## src/rtl/led_pwm_scheduler_if.sv

```systemverilog
// Two-requester write port into the LED PWM bank.
// Requesters drive req/ch/duty, the scheduler answers with gnt.
interface led_pwm_scheduler_if #(
  parameter int PWM_BITS = 10
);
  logic                a_req;
  logic [2:0]          a_ch;
  logic [PWM_BITS-1:0] a_duty;
  logic                a_gnt;
  logic                b_req;
  logic [2:0]          b_ch;
  logic [PWM_BITS-1:0] b_duty;
  logic                b_gnt;

  modport master (
    output a_req, a_ch, a_duty,
    output b_req, b_ch, b_duty,
    input  a_gnt, b_gnt
  );

  modport slave (
    input  a_req, a_ch, a_duty,
    input  b_req, b_ch, b_duty,
    output a_gnt, b_gnt
  );
endinterface

```

## src/rtl/led_pwm_scheduler.sv

```systemverilog
// Round-robin shared LED PWM bank with shadow duty registers
// committed to the active set only at a period boundary.
module led_pwm_scheduler #(
  parameter int CHANNELS = 8,
  parameter int PWM_BITS = 10
) (
  input  logic                clk,
  input  logic                resetn,
  led_pwm_scheduler_if.slave  wr,
  input  logic                freeze,
  output logic [CHANNELS-1:0] led,
  output logic                frame_start,
  output logic                wr_err
);

  localparam logic [3:0] CH_LIM = 4'(CHANNELS);

  logic                a_next;
  logic [PWM_BITS-1:0] pwm_ctr;
  logic [PWM_BITS-1:0] shadow [CHANNELS];
  logic [PWM_BITS-1:0] active [CHANNELS];

  logic                w_en;
  logic [2:0]          w_ch;
  logic [PWM_BITS-1:0] w_duty;
  logic                ch_ok;
  logic                wrap;

  assign wr.a_gnt = wr.a_req & (a_next | ~wr.b_req);
  assign wr.b_gnt = wr.b_req & (~a_next | ~wr.a_req);

  assign w_en   = wr.a_gnt | wr.b_gnt;
  assign w_ch   = wr.a_gnt ? wr.a_ch : wr.b_ch;
  assign w_duty = wr.a_gnt ? wr.a_duty : wr.b_duty;
  assign ch_ok  = {1'b0, w_ch} < CH_LIM;
  assign wrap   = &pwm_ctr;

  always_ff @(posedge clk or negedge resetn) begin
    if (!resetn) begin
      a_next      <= 1'b1;
      pwm_ctr     <= '0;
      frame_start <= 1'b0;
      wr_err      <= 1'b0;
      led         <= '0;
      for (int i = 0; i < CHANNELS; i++) begin
        shadow[i] <= '0;
        active[i] <= '0;
      end
    end else begin
      pwm_ctr     <= pwm_ctr + 1'b1;
      frame_start <= (pwm_ctr == '0);
      wr_err      <= w_en & ~ch_ok;
      if (w_en)
        a_next <= wr.b_gnt;
      // commit samples shadow before this edge's write lands
      for (int i = 0; i < CHANNELS; i++) begin
        if (w_en && w_ch == 3'(i))
          shadow[i] <= w_duty;
        if (wrap && !freeze)
          active[i] <= shadow[i];
        led[i] <= (pwm_ctr < active[i]);
      end
    end
  end

endmodule

```

## src/flat_wrapper.sv

```systemverilog
// flat-port wrapper written by rule: the top's interface ports become plain ports
module led_pwm_scheduler_flat 
#(
  parameter int CHANNELS = 8,
  parameter int PWM_BITS = 10
)
  (clk, resetn, freeze, led, frame_start, wr_err, wr_a_req, wr_a_ch, wr_a_duty, wr_b_req, wr_b_ch, wr_b_duty, wr_a_gnt, wr_b_gnt);
  led_pwm_scheduler_if #(.PWM_BITS(PWM_BITS)) wr_i ();
  input  logic clk;
  input  logic resetn;
  input  logic freeze;
  output logic [CHANNELS-1:0] led;
  output logic frame_start;
  output logic wr_err;
  input wire logic [$bits(wr_i.a_req)-1:0] wr_a_req;
  input wire logic [$bits(wr_i.a_ch)-1:0] wr_a_ch;
  input wire logic [$bits(wr_i.a_duty)-1:0] wr_a_duty;
  input wire logic [$bits(wr_i.b_req)-1:0] wr_b_req;
  input wire logic [$bits(wr_i.b_ch)-1:0] wr_b_ch;
  input wire logic [$bits(wr_i.b_duty)-1:0] wr_b_duty;
  output wire logic [$bits(wr_i.a_gnt)-1:0] wr_a_gnt;
  output wire logic [$bits(wr_i.b_gnt)-1:0] wr_b_gnt;
  assign wr_i.a_req = wr_a_req;
  assign wr_i.a_ch = wr_a_ch;
  assign wr_i.a_duty = wr_a_duty;
  assign wr_i.b_req = wr_b_req;
  assign wr_i.b_ch = wr_b_ch;
  assign wr_i.b_duty = wr_b_duty;
  assign wr_a_gnt = wr_i.a_gnt;
  assign wr_b_gnt = wr_i.b_gnt;
  led_pwm_scheduler #(.CHANNELS(CHANNELS), .PWM_BITS(PWM_BITS)) u_core (.clk(clk), .resetn(resetn), .wr(wr_i), .freeze(freeze), .led(led), .frame_start(frame_start), .wr_err(wr_err));
endmodule
```

## config.mk

```make
export PLATFORM = asap7
export DESIGN_NAME = led_pwm_scheduler_flat
export DESIGN_NICKNAME = d
export VERILOG_FILES = /design/src/rtl/led_pwm_scheduler_if.sv /design/src/rtl/led_pwm_scheduler.sv /design/src/flat_wrapper.sv
export SDC_FILE = /design/constraint.sdc
export NUM_CORES = 1
export LEC_CHECK = 0
export BUFFER_PORTS_ARGS = -buffer_cell BUFx2_ASAP7_75t_R
export CAP_MARGIN = 30
export CORE_UTILIZATION = 39
export CORNER = BC
export DETAILED_ROUTE_END_ITERATION = 6
export HOLD_SLACK_MARGIN = 15.0
export SYNTH_ARGS = -nofsm -noshare
export SYNTH_HDL_FRONTEND = slang
export SYNTH_SLANG_ARGS = --single-unit
```

## constraint.sdc

```tcl
# times in ps, capacitances in fF
create_clock -name clk -period 210 [get_ports clk]
set_input_delay 10.5 -clock clk [delete_from_list [all_inputs] [get_ports clk]]
set_output_delay 10.5 -clock clk [all_outputs]
set_load 0.5 [all_outputs]
```

After elaboration in Yosys (flattened, before gate mapping)

Index checks and enable logic that the tools add are counted.

Flip-flop bits (word level): 180
Latch bits: 0
Memory bits (writable): 0
ROM bits: 0
Input port bits: 31
Logic and storage cells: 59
Memories kept: 0

Add/sub/neg operators: 1
Multiply operators: 0
Divide/modulo/power cells: 0
Order comparisons: 8
Equal/unequal tests: 7
Shifts and indexed selects: 0
Muxes and demuxes: 2
Bitwise operators: 8
Reduce and logical (&&, ||, !) cells: 13

Operators by type and width:

| kind                  | number |
|---|---|
| $lt 10x10->1          | 8 |
| $eq 3x3->1 const B    | 4 |
| $add 10x1->10 const B | 1 |
| $logic_not 10->1      | 1 |
| $mux 10               | 1 |
| $reduce_and 10->1     | 1 |
| $logic_and 1x1->1     | 9 |
| $eq 3x2->1 const B    | 2 |
| $eq 3x1->1 const B    | 1 |
| $logic_not 3->1       | 1 |
| $mux 3                | 1 |
| $not 1->1             | 3 |
| $or 1x1->1            | 3 |
| $and 1x1->1           | 2 |
| $logic_not 1->1       | 1 |

Logic depth before layout (Yosys ltp)

Gate-level depths: netlist of the first run.

Depth after elaboration: 6
Gate-level depth with buffers: 8

Least setup slack after synthesis of the first run

Ideal clock, no wire load.

Path type: register to register
Start: register u_core.pwm_ctr[1]
End: register u_core.active[19] (netlist bit)
Arrival: 218.5 ps
Required time: 195.3 ps
Setup slack: -23.1 ps
Stages on the path, launching flop included: 8
Buffers on the path: 3
Cell sequence: DFFASRHQNx1 BUFx6f OR5x1 OR5x1 NOR3x2 BUFx4f BUFx3 OA21x2

Word-level cells in the longest chain between the ends: 2

Ends and longest elaborated chain:

| element                        | RTL line                | RTL |
|---|---|---|
| start: declaration             | led_pwm_scheduler.sv:19 | `logic [PWM_BITS-1:0] pwm_ctr;` |
| start signal: assignment       | led_pwm_scheduler.sv:50 | `pwm_ctr <= pwm_ctr + 1'b1;` |
| $reduce_and 10->1              | led_pwm_scheduler.sv:36 | `assign wrap = &pwm_ctr;` |
| $logic_and 1x1->1              | led_pwm_scheduler.sv:59 | `if (wrap && !freeze)` |
| end signal: indexed assignment | led_pwm_scheduler.sv:60 | `active[i] <= shadow[i];` |
| end: declaration               | led_pwm_scheduler.sv:21 | `logic [PWM_BITS-1:0] active [CHANNELS];` |

Every way passes these cells.
A chain may end at the register's enable or synchronous reset.

Worst setup path after layout of the first run

Start: register u_core.pwm_ctr[2]
End: register u_core.active[49] (netlist bit)

The elaborated chain is that of the path after synthesis.

==> results_dict.tcl, run 1 <==
set metrics [dict create \
    status "complete, but fails checks" \
    violations "negative setup slack" \
    yosysWarnings 1 \
    powerDensity_mw_per_mm2 20700 \
    swShare_pct 28.1 \
    dpl_worst_slack_ps -4.11 \
    crit_path_start "u_core.pwm_ctr[2]$_DFF_PN0_" \
    grt_pass1_vias 7852 \
    rsz0062_at_grt "yes" \
    dieArea_um2 411 \
    clkLatencyLatePin_ps 65 \
    finClkSkew_ps 5.39 \
    cts_made_buffers 17 \
    cts.clk_slew.worst_paths_ps 16 \
    seqPwrFrac_pct 48.1 \
    cts.sinks 180 \
    cp.required_ps 259 \
    reg2reg_from "u_core.pwm_ctr[2]$_DFF_PN0_" \
    synth_most_common_cell "DFFASRHQNx1" \
    via_per_inst 6.89 \
    max_cap_violations 0 \
    synth_commonest_cells "180 x DFFASRHQNx1, 123 x OA21x2, 112 x NAND2x1" \
    synth_top_area_share_pct 52.5 \
    postRouteWirelength_mm 2.83 \
    synthAdderAreaFrac_pct 1.21 \
    drt_iter0_markers 228 \
    hpwl_mm 1.84 \
    synthXorXnorAreaFrac_pct 1.48 \
    postRouteAntennaNets 0 \
    worst_slack_ps -3.68 \
    synthArstFlopShare_pct 100 \
    routedWlPerCell_um 2.22 \
    nets 1161 \
    synth_top_flop_cell "DFFASRHQNx1" \
    setup_viol 29 \
    drive_gt1_share_pct 40.4 \
    cts_tree "done" \
    crit_type "reg -> reg" \
    max_slew_margin_pct 62.3 \
    hold_viol 0 \
    vdd_drop_max_mv 6.04 \
    ys_ff_latch 180 \
    syn-instance-count 800 \
    port_buffers 41 \
    report.final.slew_viol_count 0 \
    regArea_um2 68.2 \
    gr-usage-all-layers_pct 8.35 \
    core_um2 329 \
    start_util_pct 39.5 \
    tightest_slew_ps 121 \
    gp_congestion 0.557 \
    remaining_drc_errors 0 \
    dieHeight_um 20.3 \
    startpoint_type "flop" \
    dr.pass1.iters 3 \
    power.switching_uw 929 \
    synth_top_cell_by_area "DFFASRHQNx1" \
    pin_count 43 \
    synth_simple_gate_area_share_pct 14.6 \
    combPwrFrac_pct 19.1 \
    area_delta_synth_final_pct 22.7 \
    ys_seq_area_share_pct 52.5 \
    period_share_pct 102 \
    die_x_um 20.3 \
    synth_cell_types 35 \
    fmax_mhz 4680 \
    via_count 8798 \
    fillers 1627 \
    synth_comb_area_leader "compound AO/OA/AOI/OAI gates" \
    synth_compound_area_share_pct 24.6 \
    clkPwrFrac_pct 32.8 \
    total_power_mw 3.30 \
    arrival_ps 263 \
    ys_top_cells_by_area "DFFASRHQNx1 52%, OA21x2 9.7%, NAND2x1 7.5%, AOI21x1 5.4%, AND2x2 4.2%" \
    ctsLongestPathBuffers 2 \
    cp-end-kind "flop" \
    netlist_area_um2 130 \
    power_report.internal_total_mw 2.37 \
    overflow 0 \
    cts_max_level 4 \
    row_count 67 \
    synth_area_per_cell_um2 0.163 \
    grt_pass1_wl_mm 4.31 \
    cp_max_fo 6 \
    cts.root.buffer_cell "BUFx4" \
    multiInputGateArea_um2 55.3 \
    period_minus_slack_ps 214 \
    grt_max_degree 60 \
    insertedDiodeCount 0 \
    worstHoldPathType "in -> async" \
    p_leak_nw 93.2 \
]
[power groups by stage]
stage / Combinational [mW] / Sequential (mW) / Clock [mW]
after floorplan: 0.479 / 1.59 / 0
after global placement: 0.576 / 1.61 / 0
after detailed placement: 0.581 / 1.61 / 0
after CTS: 0.620 / 1.59 / 1.09
after global routing: 0.664 / 1.60 / 1.13
final: 0.632 / 1.59 / 1.08
[layer usage]
metal | track usage, % | wire, um | vias up
M1 | - | - | 3204
M2 | 20.6 | 1170 | 5137
M3 | 16.9 | 1420 | 421
M4 | 1.86 | 208 | 36
M5 | 1.40 | 29 | 0
M6 | 0 | 0 | 0
M7 | 0 | 0 | -
[cell families after synthesis]
| group | after synthesis |
|---|---|
| flip-flops | 180 |
| adder cells (fa/ha/maj) | 12 |
| AO/OA/AOI/OAI | 276 |
| AND/OR/NAND/NOR | 213 |
| buffers and inverters | 105 |
| XOR/XNOR | 12 |
| other | 2 |
[worst paths after layout]
check	to	slack, ps	cells past startpoint
worst max-delay path	u_core.active[49]$_DFFE_PN0P_	-4	6
worst min-delay path	u_core.shadow[56]$_DFFE_PN0P_	13	5
worst max register to register	u_core.active[49]$_DFFE_PN0P_	-4	6
worst min register to register	u_core.active[71]$_DFFE_PN0P_	39	1
max in group asynchronous	u_core.active[29]$_DFFE_PN0P_	104	6
min in group clk	u_core.shadow[11]$_DFFE_PN0P_	16	6
[flip-flops by register name, indices dropped and copies added, names as in the netlist]
signal / flops
u_core.active: 80
u_core.shadow: 80
u_core.pwm_ctr: 10
u_core.led: 8
u_core.a_next: 1
u_core.frame_start: 1
[per-stage QoR]
stage / util, % / setup TNS [ps] / std cells / hold slack, ps / cell area, um2
after floorplan: - / -1182 / 979 / -15.3 / 138
after global placement: 44.7 / -64.8 / 1166 / 22.0 / 147
after detailed placement: 44.7 / -93.9 / 1166 / 21.0 / 147
after CTS: 47.7 / -6.26 / 1261 / 16.2 / 157
after global routing: 48.5 / -286 / 1277 / 15.2 / 160
final: 48.5 / -61.5 / 1277 / 13.4 / 160
[cell usage in the layout, fill, tap and decap left out, types with 2 or more instances in the layout]
cell type | Yosys | final
AO221x1 | 8 | 8
BUFx12 | 0 | 2
OA21x2 | 123 | 123
AND3x1 | 10 | 10
DFFASRHQNx1 | 180 | 180
BUFx6f | 3 | 27
INVx5 | 0 | 4
OR4x1 | 4 | 4
AOI21x1 | 60 | 60
BUFx10 | 0 | 16
AND4x1 | 3 | 3
OA211x2 | 3 | 3
OR2x2 | 14 | 14
AO211x2 | 3 | 3
AO22x1 | 22 | 22
AOI22x1 | 12 | 12
INVx3 | 0 | 2
BUFx3 | 2 | 44
NOR3x2 | 1 | 2
OR3x1 | 5 | 4
OR5x1 | 2 | 2
NAND2x1 | 112 | 108
OAI21x1 | 2 | 2
BUFx2 | 37 | 104
OA22x2 | 5 | 5
BUFx4 | 0 | 3
INVx1 | 57 | 57
OA222x2 | 4 | 4
AND2x2 | 62 | 57
NAND2x2 | 0 | 4
AND2x4 | 0 | 5
MAJx2 | 12 | 12
BUFx12f | 5 | 3
XNOR2x2 | 11 | 11
AO21x1 | 21 | 21
AO222x2 | 5 | 5
INVx4 | 0 | 3
OAI22x1 | 7 | 7
TIEHIx1 | 1 | 180
[critical path: stages (launching register included)]
cell and delay [ps]:
DFFASRHQNx1 43, OR5x1 37, OR5x1 34, OR3x2 35, BUFx6f 19, BUFx12f 14
AOI21x1 9
[final cells by class]
class	count	area share (%)
Clock buffer	23	2.65
Clock inverter	9	0.511
Inverter	57	1.56
Multi-Input combinational cell	514	34.7
Sequential cell	180	42.7
Tap cell	134	2.45
Tie cell	181	4.96
Timing Repair Buffer	179	10.5
[timing repair]
item	4_1_cts	5_1_grt
hold buffers	62	3
setup endpoints to repair	53	111
gates cloned	0	8
setup buffers	1	10
hold endpoints to repair	341	19
pin swaps	2	6
gates resized for setup	2	25
No activity file was read; power rests on OpenSTA's default activity.
==> inputs of run 2 (changes only) <==
CORE_UTILIZATION = 56   (was 39)
CTS_CLUSTER_SIZE = 24   (was unset)
PLACE_DENSITY = 0.78   (was unset)
==> run 2 against run 1 <==
Compared with the run above: wire length decreased by 4.8%; cell area is 0.40% lower; global-route usage increased by 2.5 points; critical path depth is 1 lower; setup slack worse by 6.1 ps; the run still ends with negative setup slack unresolved; clock skew rose by 0.49 ps; utilization increased by 21 points; largest power group unchanged; sequential power about the same; combinational power up 3.2%.
==> results_dict.tcl, run 2 (synthesis results as in run 1) <==
set metrics [dict create \
    status "complete, but fails checks" \
    violations "negative setup slack" \
    total_power_mw 3.32 \
    pin_count 43 \
    wl_m4_um 352 \
    p_leak_nw 92.3 \
    combPwrFrac_pct 19.6 \
    crit_type "reg -> reg" \
    m3_wirelength_mm 1.41 \
    routedWlPerCell_um 2.14 \
    dieHeight_um 17.2 \
    reg_top3 "u_core.active x80, u_core.shadow x80, u_core.pwm_ctr x10" \
    cts_max_level 4 \
    overflow 0 \
    insertedDiodeCount 0 \
    grt_pass1_vias 7902 \
    area_delta_synth_final_pct 22.2 \
    cp-end-kind "flop" \
    crit_slowest_cell "DFFASRHQNx1" \
    place_area_um2 145 \
    period_minus_slack_ps 220 \
    crit_chain "OR5x1 -> OR5x2 -> OR3x2 -> BUFx6f -> AOI21x1" \
    cts_made_buffers 17 \
    core_um2 229 \
    worstHoldPathType "in -> async" \
    vdd_drop_max_mv 8.00 \
    clkPwrFrac_pct 32.5 \
    finish.utilization_pct 69.3 \
    finClkSkew_ps 5.88 \
    report.final.slew_viol_count 0 \
    hold_viol 0 \
    rsz0062_at_grt "yes" \
    port_buffers 41 \
    max_cap_violations 0 \
    remaining_drc_errors 0 \
    period_share_pct 105 \
    cp_max_fo 16 \
    startpoint_type "flop" \
    postRouteAntennaNets 0 \
    max_slew_margin_pct 51.6 \
    power.switching_uw 981 \
    grt_pass1_wl_mm 4.13 \
    cts.clk_slew.worst_paths_ps 14 \
    critPathMaxStageDelay_ps 43 \
    grt_max_degree 43 \
    final_cell_mix "180 x DFFASRHQNx1, 180 x TIEHIx1, 123 x OA21x2" \
    postRouteWirelength_mm 2.70 \
    via_per_inst 7.13 \
    gr-usage-all-layers_pct 10.8 \
    via_count 8981 \
    start_util_pct 56.7 \
    stdcell_area_um2 159 \
    row_count 56 \
    cp.required_ps 258 \
    nets 1165 \
    wl_m2_um 906 \
    cts.root.buffer_cell "BUFx4" \
    worst_slack_ps -9.82 \
    dr.pass1.iters 5 \
    tightest_slew_ps 155 \
    setup_viol 72 \
    gp_congestion 0.564 \
    die_x_um 17.2 \
    clkLatencyLatePin_ps 66 \
    power_report.internal_total_mw 2.34 \
    cts.sinks 180 \
    drt_iter0_markers 150 \
    cts_tree "done" \
    drive_gt1_share_pct 40.7 \
    fmax_mhz 4550 \
    arrival_ps 268 \
    ctsLongestPathBuffers 2 \
    seqPwrFrac_pct 47.9 \
    fillers 1088 \
    swShare_pct 29.5 \
    dieArea_um2 297 \
    powerDensity_mw_per_mm2 20900 \
    hpwl_mm 1.72 \
]
## run 2: changes by cell type in the layout (fill, tap and decap cells not counted), moves of 2 or more
cell,before,now
BUFx2,104,111
BUFx3,44,38
AND2x2,57,61
AND2x4,5,1
BUFx6f,27,31
AO22x1,22,19
AO22x2,0,3
INVx5,4,7
BUFx12f,3,1
CKINVDCx6p67,0,2
INVx3,2,0
NAND2x1,108,110
## run 2: per-layer routing
layer,GRT usage (%),vias up,share of wire [%]
M7,0,-,0
M6,0,0,0
M5,1.88,0,1.0
M4,2.56,39,13
M3,22.3,659,52
M2,26.3,5070,34
M1,-,3213,-
## run 2: through the flow
step | setup slack [ps] | hold WS (ps) | std cells | setup TNS (ps)
final | -9.82 | 14.9 | 1259 | -340
after floorplan | -17.2 | -15.3 | 979 | -1182
after CTS | -2.07 | 16.7 | 1240 | -20.1
after detailed placement | -3.43 | 24.4 | 1135 | -50.8
after global placement | -0.448 | 25.2 | 1135 | -1.61
after global routing | -12.6 | 15.4 | 1259 | -670
## run 2: timing repair
action / CTS / global route
resized for setup: 5 / 17
pin swaps: 2 / 3
endpoints found under the setup margin: 76 / 115
endpoints found under the hold margin: 341 / 26
gates cloned: 2 / 6
hold buffers: 69 / 6
setup buffers: 2 / 11
## run 2: power by group through the flow
stage	registers, mW	logic (mW)	clock network, mW
5_1_grt	1.60	0.680	1.12
2_1_floorplan	1.59	0.479	0
6_report	1.59	0.652	1.08
3_5_place_dp	1.61	0.573	0
3_3_place_gp	1.61	0.565	0
4_1_cts	1.59	0.628	1.08
## run 2: worst paths after layout
| path | start | to | slack, ps | depth (start not counted) |
|---|---|---|---|---|
| setup / recovery | u_core.pwm_ctr[3]$_DFF_PN0_ | u_core.active[23]$_DFFE_PN0P_ | -10 | 5 |
| hold / removal | resetn | u_core.active[44]$_DFFE_PN0P_ | 15 | 6 |
| setup reg to reg | u_core.pwm_ctr[3]$_DFF_PN0_ | u_core.active[23]$_DFFE_PN0P_ | -10 | 5 |
| hold reg to reg | u_core.active[30]$_DFFE_PN0P_ | u_core.active[30]$_DFFE_PN0P_ | 40 | 1 |
| max in group asynchronous | resetn | u_core.active[33]$_DFFE_PN0P_ | 103 | 6 |
| min in group clk | wr_b_duty[2] | u_core.shadow[52]$_DFFE_PN0P_ | 18 | 6 |
## run 2: worst max-delay path, delay by kind of cell, from the launching register on
kind,cells,cell delay (ps)
and+or+nand+nor,3,116
DFF,1,43
buffers and inverters,1,25
AOI/OAI and AO/OA,1,12
## run 2: area by class of cell
| type | instances | area [um2] | area share (%) |
|---|---|---|---|
| Sequential cell | 180 | 68.2 | 42.9 |
| Multi-Input combinational cell | 515 | 55.1 | 34.6 |
| Timing Repair Buffer | 182 | 16.3 | 10.3 |
| Tie cell | 181 | 7.92 | 4.98 |
| Clock buffer | 19 | 3.67 | 2.31 |
| Tap cell | 112 | 3.27 | 2.05 |
| Inverter | 57 | 2.49 | 1.57 |
| Clock inverter | 13 | 2.00 | 1.26 |
